### src/rtl/sentinel_key_capture.sv
// sentinel_key_capture
//   Front-end of the Sentinel gate. Synchronises and debounces the 8-bit DIP
//   switch key. Each newly settled key is presented once over a valid/ready
//   handshake. The gate's pass/fail verdict is then consumed, and a run of
//   consecutive failures forces a timed lockout.
//
//   Optional feature macro: SENTINEL_LOCKOUT_ESCALATE_EN
//     When defined, each lockout entry raises a 2-bit escalation level
//     (saturating at 3). The lockout then lasts LOCKOUT_CYCLES << level,
//     using the level from before the increment. Any passing verdict clears
//     the level.
//
// Ports:
//   clk          system clock, rising edge
//   rst          asynchronous active-high reset
//   ena          enable; low suspends new captures (the counter is held at 0)
//   sw_in[7:0]   raw switch key, asynchronous to clk
//   key_out[7:0] captured key; stable while key_valid is high
//   key_valid    key_out holds an unconsumed key
//   key_ready    gate accepts key_out this cycle
//   result_valid one-cycle verdict strobe
//   result_ok    verdict, 1 = match
//   lockout      high throughout the lockout period
//   fail_count   consecutive failed verdicts since the last success or lockout
module sentinel_key_capture #(
  parameter int unsigned DEBOUNCE_CYCLES = 16,
  parameter int unsigned MAX_FAILS       = 3,
  parameter int unsigned LOCKOUT_CYCLES  = 1024
) (
  input  logic       clk,
  input  logic       rst,
  input  logic       ena,
  input  logic [7:0] sw_in,
  output logic [7:0] key_out,
  output logic       key_valid,
  input  logic       key_ready,
  input  logic       result_valid,
  input  logic       result_ok,
  output logic       lockout,
  output logic [3:0] fail_count
);

  localparam int unsigned TW = $clog2(LOCKOUT_CYCLES * 8) + 1;
  localparam logic [7:0]    CNT_MAX    = 8'(DEBOUNCE_CYCLES - 1);
  localparam logic [4:0]    FAIL_LIMIT = 5'(MAX_FAILS);
  localparam logic [TW-1:0] LOCK_BASE  = TW'(LOCKOUT_CYCLES);

  typedef enum logic [1:0] {
    IDLE,
    PRESENT,
    WAIT_RESULT,
    LOCKOUT
  } state_t;

  state_t        state, state_n;
  logic [7:0]    sync1, sw_s, candidate, cnt;
  logic [7:0]    last_sent, last_sent_n, key_out_n;
  logic          key_valid_n, lockout_n;
  logic [3:0]    fail_n;
  logic [TW-1:0] timer, timer_n, lock_len;
  logic          settled;

`ifdef SENTINEL_LOCKOUT_ESCALATE_EN
  logic [1:0] level, level_n;

  always_ff @(posedge clk or posedge rst) begin
    if (rst) level <= '0;
    else     level <= level_n;
  end

  assign lock_len = LOCK_BASE << level;
`else
  assign lock_len = LOCK_BASE;
`endif

  // Synchroniser and debounce. The candidate keeps tracking in every state.
  always_ff @(posedge clk or posedge rst) begin
    if (rst) begin
      sync1     <= '0;
      sw_s      <= '0;
      candidate <= '0;
      cnt       <= '0;
    end else begin
      sync1 <= sw_in;
      sw_s  <= sync1;
      if (sw_s != candidate) begin
        candidate <= sw_s;
        cnt       <= '0;
      end else if (!ena) begin
        cnt <= '0;
      end else if (cnt != CNT_MAX) begin
        cnt <= cnt + 8'd1;
      end
    end
  end

  assign settled = (cnt == CNT_MAX) && (candidate != last_sent);

  always_ff @(posedge clk or posedge rst) begin
    if (rst) begin
      state      <= IDLE;
      key_out    <= '0;
      key_valid  <= 1'b0;
      last_sent  <= '0;
      fail_count <= '0;
      timer      <= '0;
      lockout    <= 1'b0;
    end else begin
      state      <= state_n;
      key_out    <= key_out_n;
      key_valid  <= key_valid_n;
      last_sent  <= last_sent_n;
      fail_count <= fail_n;
      timer      <= timer_n;
      lockout    <= lockout_n;
    end
  end

  always_comb begin
    state_n     = state;
    key_out_n   = key_out;
    key_valid_n = key_valid;
    last_sent_n = last_sent;
    fail_n      = fail_count;
    timer_n     = timer;
    lockout_n   = lockout;
`ifdef SENTINEL_LOCKOUT_ESCALATE_EN
    level_n     = level;
`endif
    case (state)
      IDLE: begin
        if (ena && settled) begin
          key_out_n   = candidate;
          last_sent_n = candidate;
          key_valid_n = 1'b1;
          state_n     = PRESENT;
        end
      end
      PRESENT: begin
        if (key_ready) begin
          key_valid_n = 1'b0;
          state_n     = WAIT_RESULT;
        end
      end
      WAIT_RESULT: begin
        if (result_valid) begin
          if (result_ok) begin
            fail_n  = '0;
            state_n = IDLE;
`ifdef SENTINEL_LOCKOUT_ESCALATE_EN
            level_n = '0;
`endif
          end else if ((5'(fail_count) + 5'd1) < FAIL_LIMIT) begin
            fail_n  = fail_count + 4'd1;
            state_n = IDLE;
          end else begin
            // The timer is loaded with length-1 and the exit happens on the
            // cycle it reads 0, so lockout stays high for exactly lock_len cycles.
            timer_n   = lock_len - TW'(1);
            lockout_n = 1'b1;
            state_n   = LOCKOUT;
`ifdef SENTINEL_LOCKOUT_ESCALATE_EN
            if (level != 2'd3) level_n = level + 2'd1;
`endif
          end
        end
      end
      LOCKOUT: begin
        if (timer == '0) begin
          lockout_n   = 1'b0;
          fail_n      = '0;
          // Mark the key currently on the switches as already sent, so that a
          // held wrong key is not resubmitted until the switches change.
          last_sent_n = candidate;
          state_n     = IDLE;
        end else begin
          timer_n = timer - TW'(1);
        end
      end
      default: state_n = IDLE;
    endcase
  end

endmodule

### config.mk
export PLATFORM = asap7
export DESIGN_NAME = sentinel_key_capture
export DESIGN_NICKNAME = d
export VERILOG_FILES = /design/src/rtl/sentinel_key_capture.sv
export SDC_FILE = /design/constraint.sdc
export NUM_CORES = 1
export LEC_CHECK = 0
export ABC_AREA = 1
export ABC_CLOCK_PERIOD_IN_PS = 300
export BUFFER_PORTS_ARGS = -buffer_cell BUFx2_ASAP7_75t_R
export CORE_MARGIN = 1.5
export CORE_UTILIZATION = 30
export CORNER = BC
export DETAILED_ROUTE_END_ITERATION = 16
export PLACE_DENSITY = 0.46
export SLEW_MARGIN = 25
export SYNTH_ARGS = -nofsm -noshare
export SYNTH_HDL_FRONTEND = slang
export SYNTH_SLANG_ARGS = --single-unit
export TNS_END_PERCENT = 20
### constraint.sdc
# times in ps, capacitances in fF
create_clock -name clk -period 300 [get_ports clk]
set_clock_uncertainty 5 [all_clocks]
set_input_delay 30 -clock clk [delete_from_list [all_inputs] [get_ports clk]]
set_output_delay 30 -clock clk [all_outputs]
set_load 5 [all_outputs]
## After elaboration in Yosys (flattened, before gate mapping)

Cells that the tools add are included.

| word-level totals | value |
|---|---|
| register bits after elaboration | 70 |
| latch bits | 0 |
| RAM bits | 0 |
| ROM bits | 0 |
| input bits | 14 |
| output and inout bits | 14 |
| word-level logic and storage cells | 77 |
| memories kept | 0 |

| operators by class | value |
|---|---|
| add/subtract/negate cells | 4 |
| multipliers | 0 |
| div/mod/pow operators | 0 |
| order comparisons | 1 |
| equal/unequal tests | 16 |
| shift operators | 0 |
| muxes and demuxes | 31 |
| bitwise operators | 0 |
| reductions and logical operators | 14 |

Operators by type and width:

| kind | number |
|---|---|
| 2-to-1 mux 14 bit | 4 |
| 2-to-1 mux 8 bit | 5 |
| one-hot mux 14 bit (2 select lines) | 1 |
| 2-to-1 mux 4 bit | 4 |
| != test 8 bit | 2 |
| one-hot mux 8 bit (2 select lines) | 1 |
| logical NOT 14 bit | 1 |
| != test 2 bit (second input constant) | 7 |
| subtractor 14 x 1 -> 14 bit (second input constant) | 1 |
| 2-to-1 mux 2 bit | 6 |
| AND reduction 5 bit | 2 |
| adder 8 x 1 -> 8 bit (second input constant) | 1 |
| equality test 8 x 4 -> 1 bit (second input constant) | 1 |
| != test 8 x 4 -> 1 bit (second input constant) | 1 |
| one-hot mux 2 bit (4 select lines) | 1 |
| one-hot mux 4 bit (2 select lines) | 1 |
| AND reduction 4 bit | 2 |
| 2-to-1 mux 1 bit | 6 |
| AND reduction 3 bit | 2 |
| nonzero test 2 bit | 3 |
| adder 4 x 1 -> 5 bit (second input constant) | 1 |
| less-than comparator 5 x 2 -> 1 bit (second input constant) | 1 |
| adder 4 x 1 -> 4 bit (second input constant) | 1 |
| equality test 2 bit (second input constant) | 2 |
| other kinds (7) | 9 |

## Logic depth before layout (Yosys ltp)

Gate-level depths: netlist of run 1.

| depth | value |
|---|---|
| word-level depth | 6 |
| gate-level depth with buffers | 9 |
| gate-level depth less buffers | 9 |

## Worst setup path after synthesis of run 1

OpenSTA, ideal clock, no wires.

| timing path | value |
|---|---|
| kind | reg2reg |
| start point | register timer[7] |
| end point | register timer[7] |
| library setup time | 15.5 ps |
| arrival | 197.8 ps |
| data required time | 279.5 ps |
| setup slack | 81.7 ps |
| stages on the path, launching flop included | 9 |
| buffers on the path | 1 |
| clock period less this slack | 218.3 ps |
| cells stage by stage | DFFASRHQNx1 NAND2x1 NOR2x1 NAND2x1 NOR2x2 AOI21x1 OAI21x1 BUFx6f AOI22x1 |

| on the way | value |
|---|---|
| longest elaborated chain between the ends | 3 |
| elaborated cells on any way between the ends | 6 |
| those cells by class | 1 x add/sub; 1 x eq/ne; 2 x mux; 2 x reduce/logical |

Ends and longest elaborated chain:

| element | line | source |
|---|---|---|
| start, declared | 60 | `logic [TW-1:0] timer, timer_n, lock_len;` |
| start signal, assigned | 114 | `timer <= timer_n;` |
| subtractor 14 x 1 -> 14 bit or logical NOT 14 bit (tied branches) | 177, 169 |  |
| 2-to-1 mux 14 bit or != test 2 bit (tied branches) | -- |  |
| one-hot mux 14 bit (2 select lines) or AND reduction 5 bit (tied branches) | -- |  |

Parallel ways exist; a longest one is shown, timed or not. The select of a mux whose other input is x is not followed.
A chain may end at the register's enable or synchronous reset.

## Worst setup path in the final report of run 1

| timing path | value |
|---|---|
| start point | register state[1] |
| end point | register timer[13] |

| on the way | value |
|---|---|
| longest elaborated chain between the ends | 3 |
| elaborated cells on any way between the ends | 9 |
| those cells by class | 6 x eq/ne; 1 x mux; 2 x reduce/logical |

Ends and longest elaborated chain:

| element | line | source |
|---|---|---|
| start, declared | 55 | `state_t state, state_n;` |
| start signal, assigned | 109 | `state <= state_n;` |
| equality test 2 bit | 130 | `case (state)` |
| != test 2 bit (no source line) or nonzero test 2 bit (tied branches) | -- |  |
| AND reduction 5 bit (no source line) | -- |  |

Parallel ways exist; a longest one is shown, timed or not.

==> out/qor.txt, run 1 <==
Die Ht -> 16.4 um
DR vias -> 3,221
Residual DRC -> 0
Initial Utilization -> 30.4%
Core box area -> 176 um^2
Synth Area per Inst -> 0.151 um^2
Num CTS Buffers -> 9
Layout Cells excl Fill -> 586
Share of cells above drive strength 1 -> 26.4%
Net count, final -> 497
# IOs -> 28
Final core occ -> 36.7%
Largest area contributor in the netlist -> DFFASRHQNx1
Placed cell count -> 545
Commonest cells in the netlist -> DFFASRHQNx1 (70), INVx1 (70), NAND2x1 (44), AOI21x1 (31), NOR2x1 (27)
Leakage power -> 32.2 nW
Avg Vias per Cell -> 5.50
Worst-Skew Late Latency -> 48 ps
Clock tree sinks -> 70
Worst-margin pin slew -> 122 ps
Slew headroom -> 62.0%
Final setup margin -> 44.4 ps
Hold slack -> 5.07 ps
Critical Path RT -> 328 ps
Mapped Area -> 53.6 um^2
# fillers -> 878
Startpoint Class -> register
1st-pass router iterations -> 4
Synthesized instance count -> 355
Netlist cell types -> 28
CP endpoint kind -> register
Global placement routability congestion -> 0.525
Clock-pin slew on the worst setup and hold paths -> 19 ps
Pwr Density -> 13,800 nW/um^2
Setup CP Type -> reg2reg
DP Area -> 61.1 um^2
Final Hold Violating Endpoints -> 0
Post-place setup slack -> 52.0 ps
Synth area leaders -> DFFASRHQNx1 (50%), NAND2x1 (7.2%), XOR2x2 (6.9%)
Die footprint -> 268 um^2
Overall power -> 894 uW
Main synth FF type -> DFFASRHQNx1
Final max-slew violation count -> 0
Number of global-route vias before repair -> 2,996
Minimum clock period -> 256 ps
Antenna-violating nets left -> 0
WL/cell -> 1.45 um
Fmax -> 3.91 GHz
Status -> complete, no violations
CTS Root Cell -> BUFx4
Unrepaired setup endpoints after global routing -> no
CTS tree -> done
Reg2reg setup slack -> 44 ps
Final wirelength -> 852 um
Area Overhead vs Synth -> 20.9%
Largest net degree at the start of global routing -> 40
Peak supply drop -> 0.00266 V
DPL Wire Length -> 621 um
Sequential element share of the synthesized area -> 49.5%
Num rows -> 49
All-Layer GR Usage -> 4.20%
Final number of setup-violating endpoints -> 0
ANT cells -> 0
Critical path peak fanout -> 14
Max-cap violations -> 0
Register area -> 26.5 um^2
Crit path DAT -> 284 ps
Setup TNS -> 0 ps
Asr flop ratio synth -> 100%
Synth warn -> 1
Global-route wire length before repair -> 1440 um
Chip width -> 16.4 um
Share of the synthesized area in the top cell type -> 49.5%
Footprint of the multi-input gates -> 23.3 um^2
Synthesized flop and latch total -> 70
H-tree depth -> 3
IO Port Bufs -> 27
Clk buf depth -> 2
Final period util -> 85.2%
Initial DRC count -> 28
Final instance area -> 64.7 um^2
Congestion Overflow GR -> 0
HP Class -> in2reg
[layout by cell type, fill, tap and decap left out]
cell type / instances
TIEHIx1: 70
XNOR2x2: 11
AOI21x1: 31
AND2x2: 6
AOI22x1: 4
OAI21x1: 15
OAI22x1: 1
BUFx3: 1
OA21x2: 8
OR4x1: 2
INVx1: 69
DFFASRHQNx1: 70
BUFx4: 9
NOR2x2: 4
BUFx12: 1
AND4x1: 1
OR3x1: 2
NAND2x2: 3
INVx4: 2
AND3x1: 9
XOR2x2: 23
NOR3x1: 1
BUFx8: 1
INVx2: 3
BUFx2: 52
NAND3x1: 6
BUFx6f: 1
OR5x1: 1
NOR2x1: 27
OA211x2: 1
AO21x1: 6
NAND2x1: 44
INVx5: 3
[routing by layer]
metal,wire length [um],up-vias,GRT usage [%]
M5,25,0,1.46
M3,398,82,7.76
M6,0,0,0
M2,377,1836,9.84
M4,51,29,1.63
M7,0,-,0
M1,-,1274,-
[path summary, 6_finish.rpt]
path	cells past startpoint	to	startpoint
setup / recovery	6	timer[13]	state[1]
min in group asynchronous	3	timer[2]	rst
setup reg to reg	6	timer[13]	state[1]
max in group asynchronous	4	key_out[0]	rst
hold / removal	4	cnt[3]	ena
hold reg to reg	1	sw_s[4]	sync1[4]
[registers in the layout, indices dropped and copies added, names as in the netlist]
signal,count
timer,14
state,2
cnt,8
last_sent,8
key_out,8
sw_s,8
key_valid,1
sync1,8
fail_count,4
lockout,1
candidate,8
[worst max-delay path, cell delays in order, from the launching register on]
cell,delay (ps)
DFFASRHQNx1,65
NOR2x2,33
INVx2,17
AOI21x1,21
OAI21x1,58
INVx2,20
OAI21x1,12
[cell type report]
| class | count | area share, % |
|---|---|---|
| tie | 70 | 4.73 |
| clock inverter | 5 | 0.743 |
| tap | 98 | 4.41 |
| sequential | 70 | 41.0 |
| inverter | 72 | 4.93 |
| multi-input combinational | 206 | 35.9 |
| clock buffer | 11 | 2.05 |
| timing repair buffer | 54 | 6.21 |
[report_power, final]
group | total (mW) | internal [mW] | switching [mW]
clock network | 0.262 | 0.121 | 0.141
registers | 0.362 | 0.313 | 0.0491
logic | 0.270 | 0.109 | 0.161
[logic make-up after synthesis]
logic type | Yosys count | share of synthesized area, %
compound gates | 66 | 14.1
xor+xnor | 34 | 10.2
buf+inv | 78 | 6.94
flops | 70 | 49.5
other cells | 1 | 0.0817
simple gates | 106 | 19.2
[repair_timing]
item / CTS / global route
hold buffers: 25 / 0
gates resized for setup: 0 / 0
setup buffers: 0 / 0
endpoints found under the hold margin: 10 / 0
Note: power is estimated with default switching activity, not from simulation.
==> inputs of run 2 (changes only) <==
ABC_AREA = unset   (was 1)
ABC_CLOCK_PERIOD_IN_PS = 200   (was 300)
CORE_ASPECT_RATIO = 0.5   (was unset)
PLACE_DENSITY = 0.47   (was 0.46)
clock period = 200 ps   (was 300 ps; I/O delays follow)
==> run 2 against run 1 <==
Effect of this change:
- synthesized area shrank 10%
- routed wire length rose by 8.7%
- register-to-register slack got worse by 41 ps
- die area fell by 6.6%
- power is 48% higher
- final cell count fell by 8.0%
- count of clock-buffer cells in the layout rose by 4
- sequential power grew 43%
- sequential cell count stayed put
- synthesized cell count is 16% lower
- final area down 3.4%
- via count grew 0.25%
- highest routed layer unchanged
==> out/qor.txt, run 2 <==
Status -> complete, no violations
Commonest cells in the netlist -> DFFASRHQNx1 (70), INVx1 (45), AND3x1 (21), AND2x2 (20), AOI21x1 (20)
RR Startpoint -> cnt[1]
Pwr Density -> 21,100 nW/um^2 (+53%)
Logic pwr share -> 28.4% (-1.8 points)
Initial Utilization -> 31.2% (+0.81 points)
Footprint of the multi-input gates -> 18.9 um^2 (-19%)
Top-count cell post-synth -> DFFASRHQNx1
Grt M4 use -> 2.15% (+0.51 points)
Asr flop ratio synth -> 100% (unchanged)
Largest net degree at the start of global routing -> 37 (-7.5%)
Global-route wire length before repair -> 1510 um (+4.7%)
Net load switching power -> 418 uW (+19%)
Post-CTS setup repair buffer count -> 0 (unchanged)
Hold Path Cell Cnt -> 4 (unchanged)
Largest area contributor in the netlist -> DFFASRHQNx1
Int Pwr -> 902 uW (+66%)
Slowest-stage cell, CP -> DFFASRHQNx1
ANT cells -> 0 (unchanged)
Chip width -> 20.9 um (+28%)
Congestion Overflow GR -> 0 (unchanged)
Hold Crit Start -> sw_in[1]
CTS tree -> done
Most frequent cells in the layout -> DFFASRHQNx1 (70), TIEHIx1 (70), BUFx2 (63)
All-Layer GR Usage -> 4.75% (+0.55 points)
Num rows -> 32 (-35%)
DR vias -> 3,229 (+0.25%)
Num CTS Buffers -> 9 (unchanged)
Clock tree sinks -> 70 (unchanged)
Layout Cells excl Fill -> 539 (-8.0%)
Clock power frac -> 32.4% (+3.1 points)
Crit-path cells -> OR4x1 -> BUFx6f -> OR3x1 -> OR2x2 -> XOR2x2 -> AND2x2
Crit path DAT -> 227 ps (-57 ps)
Share of cells above drive strength 1 -> 39.8% (+13 points)
Busiest grt layer -> M2
Overall power -> 1.32 mW (+48%)
Netlist cell types -> 34 (+21%)
Post-place setup slack -> 1.90 ps (-50.1 ps)
Placed cell count -> 487 (-11%)
Seq pwr share -> 39.2% (-1.3 points)
Slew headroom -> 74.7% (+13 points)
Startpoint Class -> register
Leakage power -> 34.9 nW (+8.6%)
Worst-Skew Late Latency -> 47 ps (about the same)
Synthesized instance count -> 297 (-16%)
Antenna-violating nets left -> 0 (unchanged)
CP endpoint kind -> register
Final number of setup-violating endpoints -> 0 (unchanged)
Unrepaired setup endpoints after global routing -> yes
Synth warn -> 1 (unchanged)
Main synth FF type -> DFFASRHQNx1
Reg with most FFs -> timer
# fillers -> 761 (-13%)
Setup CP Type -> reg2reg
Peak supply drop -> 0.00472 V (+78%)
H-tree depth -> 3 (unchanged)
Sequential element share of the synthesized area -> 55.1% (+5.6 points)
Reg2reg setup slack -> 4 ps (-41 ps)
Clock-pin slew on the worst setup and hold paths -> 16 ps (-3 ps)
M2 GRT Util -> 10.3% (+0.50 points)
Setup TNS -> 0 ps (unchanged)
Final max-slew violation count -> 0 (unchanged)
Final period util -> 98.2% (+13 points)
Worst stage delay on the critical path -> 45 ps (-20 ps)
Global placement routability congestion -> 0.535 (+1.9%)
Net count, final -> 484 (-2.6%)
Critical path peak fanout -> 5 (-9)
Synth area leaders -> DFFASRHQNx1 (55%), XNOR2x2 (6.3%), AOI21x1 (4.8%)
Residual DRC -> 0 (unchanged)
CTS Root Cell -> BUFx4
Number of flip-flops in the largest register -> 14 (unchanged)
Final Hold Violating Endpoints -> 0 (unchanged)
Final instance area -> 62.6 um^2 (-3.4%)
Synth Area per Inst -> 0.162 um^2 (+7.4%)
WL/cell -> 1.72 um (+18%)
Final core occ -> 40.5% (+3.8 points)
Final setup margin -> 3.51 ps (-40.9 ps)
Register area -> 26.5 um^2 (unchanged)
Core box area -> 154 um^2 (-12%)
Hold slack -> 2.06 ps (-3.02 ps)
Synthesized flop and latch total -> 70 (unchanged)
Share of the synthesized area in the top cell type -> 55.1% (+5.6 points)
GRT M3 Usage -> 9.24% (+1.5 points)
Worst-margin pin slew -> 80.9 ps (-40.7 ps)
Clk buf depth -> 2 (unchanged)
Worst hold endpoint -> sync1[1]
HP Class -> in2reg
1st-pass router iterations -> 4 (unchanged)
Avg Vias per Cell -> 5.99 (+9.0%)
Final wirelength -> 926 um (+8.7%)
Area Overhead vs Synth -> 30.0%
IO Port Bufs -> 27 (unchanged)
DPL Wire Length -> 675 um (+8.8%)
Fmax -> 5.09 GHz (+30%)
Initial DRC count -> 78 (+180%)
Max-cap violations -> 0 (unchanged)
Minimum clock period -> 196 ps (-59.1 ps)
Critical Path RT -> 230 ps (-98 ps)
Die Ht -> 12.0 um (-27%)
Sw frac -> 31.7% (-7.6 points)
Die footprint -> 250 um^2 (-6.6%)
Mapped Area -> 48.1 um^2 (-10%)
# IOs -> 28 (unchanged)
RR Endpoint -> cnt[7]
Cells on worst reg2reg path -> 6 (unchanged)
Number of global-route vias before repair -> 3,151 (+5.2%)
DP Area -> 57.7 um^2 (-5.6%)
-- run 2: cell types whose count changed after synthesis, moves of 12 or more --
cell	previous run	this run
AND2x2	6	20
AND3x1	9	21
INVx1	70	45
NAND2x1	44	18
NOR2x1	27	8
OAI21x1	15	3
XOR2x2	23	2
-- run 2: how the worst max path moves through the flow --
stage	from	end	slack [ps]	depth (start not counted)
2_1_floorplan	timer[5]	fail_count[0]	-12	7
3_3_place_gp	cnt[3]	key_out[7]	3	5
3_5_place_dp	cnt[3]	key_out[4]	2	5
4_1_cts	cnt[3]	key_out[4]	-0.3	5
5_1_grt	timer[6]	fail_count[1]	-3	7
6_report	cnt[1]	cnt[7]	4	6
-- run 2: power groups by stage --
stage	sequential (mW)	clock [mW]	combinational, mW
floorplan	0.529	0	0.287
global placement	0.529	0	0.353
detailed placement	0.530	0	0.356
CTS	0.519	0.435	0.370
global route	0.521	0.449	0.395
finish	0.518	0.428	0.375
-- run 2: cells by family after synthesis --
family,count (synthesis),share of synthesized area (%)
AO/OA/AOI/OAI,46,11.3
XOR/XNOR,21,7.00
buffers and inverters,55,6.33
flip-flops,70,55.1
other,1,0.0909
AND/OR/NAND/NOR,104,20.1
-- run 2: area by class of cell --
type                       instances  area share, %
clock inverter                     1          0.163
sequential                        70           42.4
multi-input combinational        172           30.2
tie                               70           4.89
tap                               64           2.98
inverter                          46           3.26
timing repair buffer             101           13.0
clock buffer                      15           3.08
-- run 2: worst max-delay path, delay by kind of cell (launching register included) --
kind / cells / cell delay, ps
buffers and inverters: 1 / 16
DFF: 1 / 45
xor gates and xnor gates: 1 / 24
and+or+nand+nor: 4 / 94
-- run 2: per-layer routing --
metal | wire [um] | up-vias
M5 | 35 | 0
M4 | 58 | 26
M2 | 386 | 1852
M3 | 445 | 103
M7 | 0 | -
M6 | 0 | 0
M1 | - | 1248
-- run 2: what timing repair did --
item | in CTS | in global routing
endpoints found under the hold margin | 34 | 4
hold buffers | 31 | 4
resized for setup | 0 | 5
gates cloned | 0 | 1
pin swaps | 0 | 3
setup endpoints to repair | 1 | 25
==> inputs of run 3 (changes only) <==
CORE_ASPECT_RATIO = unset   (was 0.5)
==> run 3 against run 2 <==
Effect of this change:
- the flow now finishes with violations (negative hold slack)
- clock power shrank 16%
- sequential cell count did not move
- maximum frequency is 0.14% lower
- final area is 0.30% higher
- final cell count up 5.0%
- via count fell by 2.3%
- sequential share of layout area decreased by 0.13 points
- power down 6.2%
- routed wire length decreased by 7.3%
- global-route usage decreased by 0.20 points
- sequential power fell by 0.8%
- critical path depth unchanged
- critical endpoint unchanged
==> out/qor.txt, run 3 (synthesis results as in run 2) <==
Most frequent cells in the layout -> DFFASRHQNx1 (70), TIEHIx1 (70), BUFx2 (63)
Reg with most FFs -> timer
Net count, final -> 483 (-0.21%)
Leakage power -> 34.1 nW (-2.3%)
Slew headroom -> 70.8% (-3.9 points)
Worst stage delay on the critical path -> 46 ps (about the same)
H-tree depth -> 3 (unchanged)
Minimum clock period -> 197 ps (+0.266 ps)
Global-route wire length before repair -> 1420 um (-6.0%)
Startpoint Class -> register
IO Port Bufs -> 27 (unchanged)
Avg Vias per Cell -> 5.57 (-7.0%)
Hold slack -> -0.148 ps (-2.20 ps)
HP Class -> in2async
1st-pass router iterations -> 2 (-2)
ANT cells -> 0 (unchanged)
Critical Path RT -> 229 ps (about the same)
Overall power -> 1.24 mW (-6.2%)
Number of flip-flops in the largest register -> 14 (unchanged)
CTS tree -> done
Final number of setup-violating endpoints -> 0 (unchanged)
Final wirelength -> 858 um (-7.3%)
Setup TNS -> 0 ps (unchanged)
Antenna-violating nets left -> 0 (unchanged)
Largest net degree at the start of global routing -> 71 (+92%)
Final period util -> 98.4% (+0.13 points)
Clk buf depth -> 2 (unchanged)
All-Layer GR Usage -> 4.55% (-0.20 points)
Core box area -> 157 um^2 (+1.6%)
Status -> finished, violations left
DR vias -> 3,154 (-2.3%)
DPL Wire Length -> 604 um (-11%)
Worst-Skew Late Latency -> 48 ps (about the same)
Slowest-stage cell, CP -> DFFASRHQNx1
Clock-pin slew on the worst setup and hold paths -> 18 ps (+2 ps)
Failing checks -> negative hold slack
Unrepaired setup endpoints after global routing -> no
Residual DRC -> 0 (unchanged)
Max-cap violations -> 0 (unchanged)
Die footprint -> 245 um^2 (-1.8%)
Num rows -> 46 (+44%)
Peak supply drop -> 0.00369 V (-22%)
Chip width -> 15.7 um (-25%)
Pwr Density -> 19,700 nW/um^2 (-6.5%)
Final setup margin -> 3.25 ps (-0.266 ps)
WL/cell -> 1.52 um (-12%)
Critical path peak fanout -> 5 (unchanged)
Initial Utilization -> 30.7% (-0.50 points)
Number of global-route vias before repair -> 2,935 (-6.9%)
Num CTS Buffers -> 9 (unchanged)
Clock tree sinks -> 70 (unchanged)
# IOs -> 28 (unchanged)
Die Ht -> 15.7 um (+31%)
Final max-slew violation count -> 0 (unchanged)
CTS Root Cell -> BUFx4
Setup CP Type -> reg2reg
Initial DRC count -> 61 (-22%)
Congestion Overflow GR -> 0 (unchanged)
Worst-margin pin slew -> 93.5 ps (+12.6 ps)
Area Overhead vs Synth -> 30.4%
Crit path DAT -> 226 ps (about the same)
Final Hold Violating Endpoints -> 1 (+1)
Crit-path cells -> OR4x1 -> BUFx6f -> OR3x1 -> OR2x2 -> XOR2x2 -> AND2x2
Fmax -> 5.08 GHz (-0.14%)
Share of cells above drive strength 1 -> 40.1% (+0.29 points)
Post-place setup slack -> -0.553 ps (-2.45 ps)
Global placement routability congestion -> 0.500 (-6.6%)
CP endpoint kind -> register
-- run 3: final timing paths --
kind	depth (start not counted)	start	slack, ps	endpoint
max reg2reg	6	cnt[0]	3	cnt[7]
min	4	rst	-0.1	sync1[3]
min reg2reg	1	sync1[2]	26	sw_s[2]
min in group clk	4	ena	7	cnt[5]
max	6	cnt[0]	3	cnt[7]
max in group asynchronous	4	rst	160	cnt[7]
-- run 3: layer usage --
metal	wire length, um	track usage, %
M6	0	0
M5	30	2.04
M4	40	1.48
M7	0	0
M3	411	8.55
M2	375	10.3
-- run 3: timing repair --
action	CTS	global route
hold buffers	36	0
hold endpoints to repair	86	0
setup buffers	1	3
gates cloned	1	0
endpoints found under the setup margin	17	24
resized for setup	2	4
pin swaps	0	4
-- run 3: worst max-delay path: cells and delay by family, from the launching register on --
kind / cells / cell delay, ps
XOR/XNOR: 1 / 24
flip-flops: 1 / 46
AND/OR/NAND/NOR: 4 / 92
buffers and inverters: 1 / 16
-- run 3: stage by stage --
stage / area [um^2] / std cells / util (%)
after floorplan: 51.2 / 366 / -
after global placement: 57.9 / 509 / 36.9
after detailed placement: 57.9 / 509 / 36.9
after CTS: 62.3 / 563 / 39.7
after global routing: 62.8 / 566 / 40.0
final: 62.8 / 566 / 40.0
-- run 3: final cells by class --
cell class / instances / area (um^2)
inverter: 46 / 2.04
tie: 70 / 3.06
tap: 92 / 2.68
timing repair buffer: 100 / 7.95
clock inverter: 6 / 0.539
sequential: 70 / 26.5
clock buffer: 10 / 1.09
multi-input combinational: 172 / 18.9
fill: 803 / 94.2
-- run 3: power by group --
group / leakage, nW / switching [mW] / internal (mW) / total (mW)
registers: 8.31 / 0.0370 / 0.477 / 0.514
clock network: 1.24 / 0.211 / 0.149 / 0.360
logic: 24.5 / 0.190 / 0.175 / 0.365
total: 34.1 / 0.438 / 0.801 / 1.24
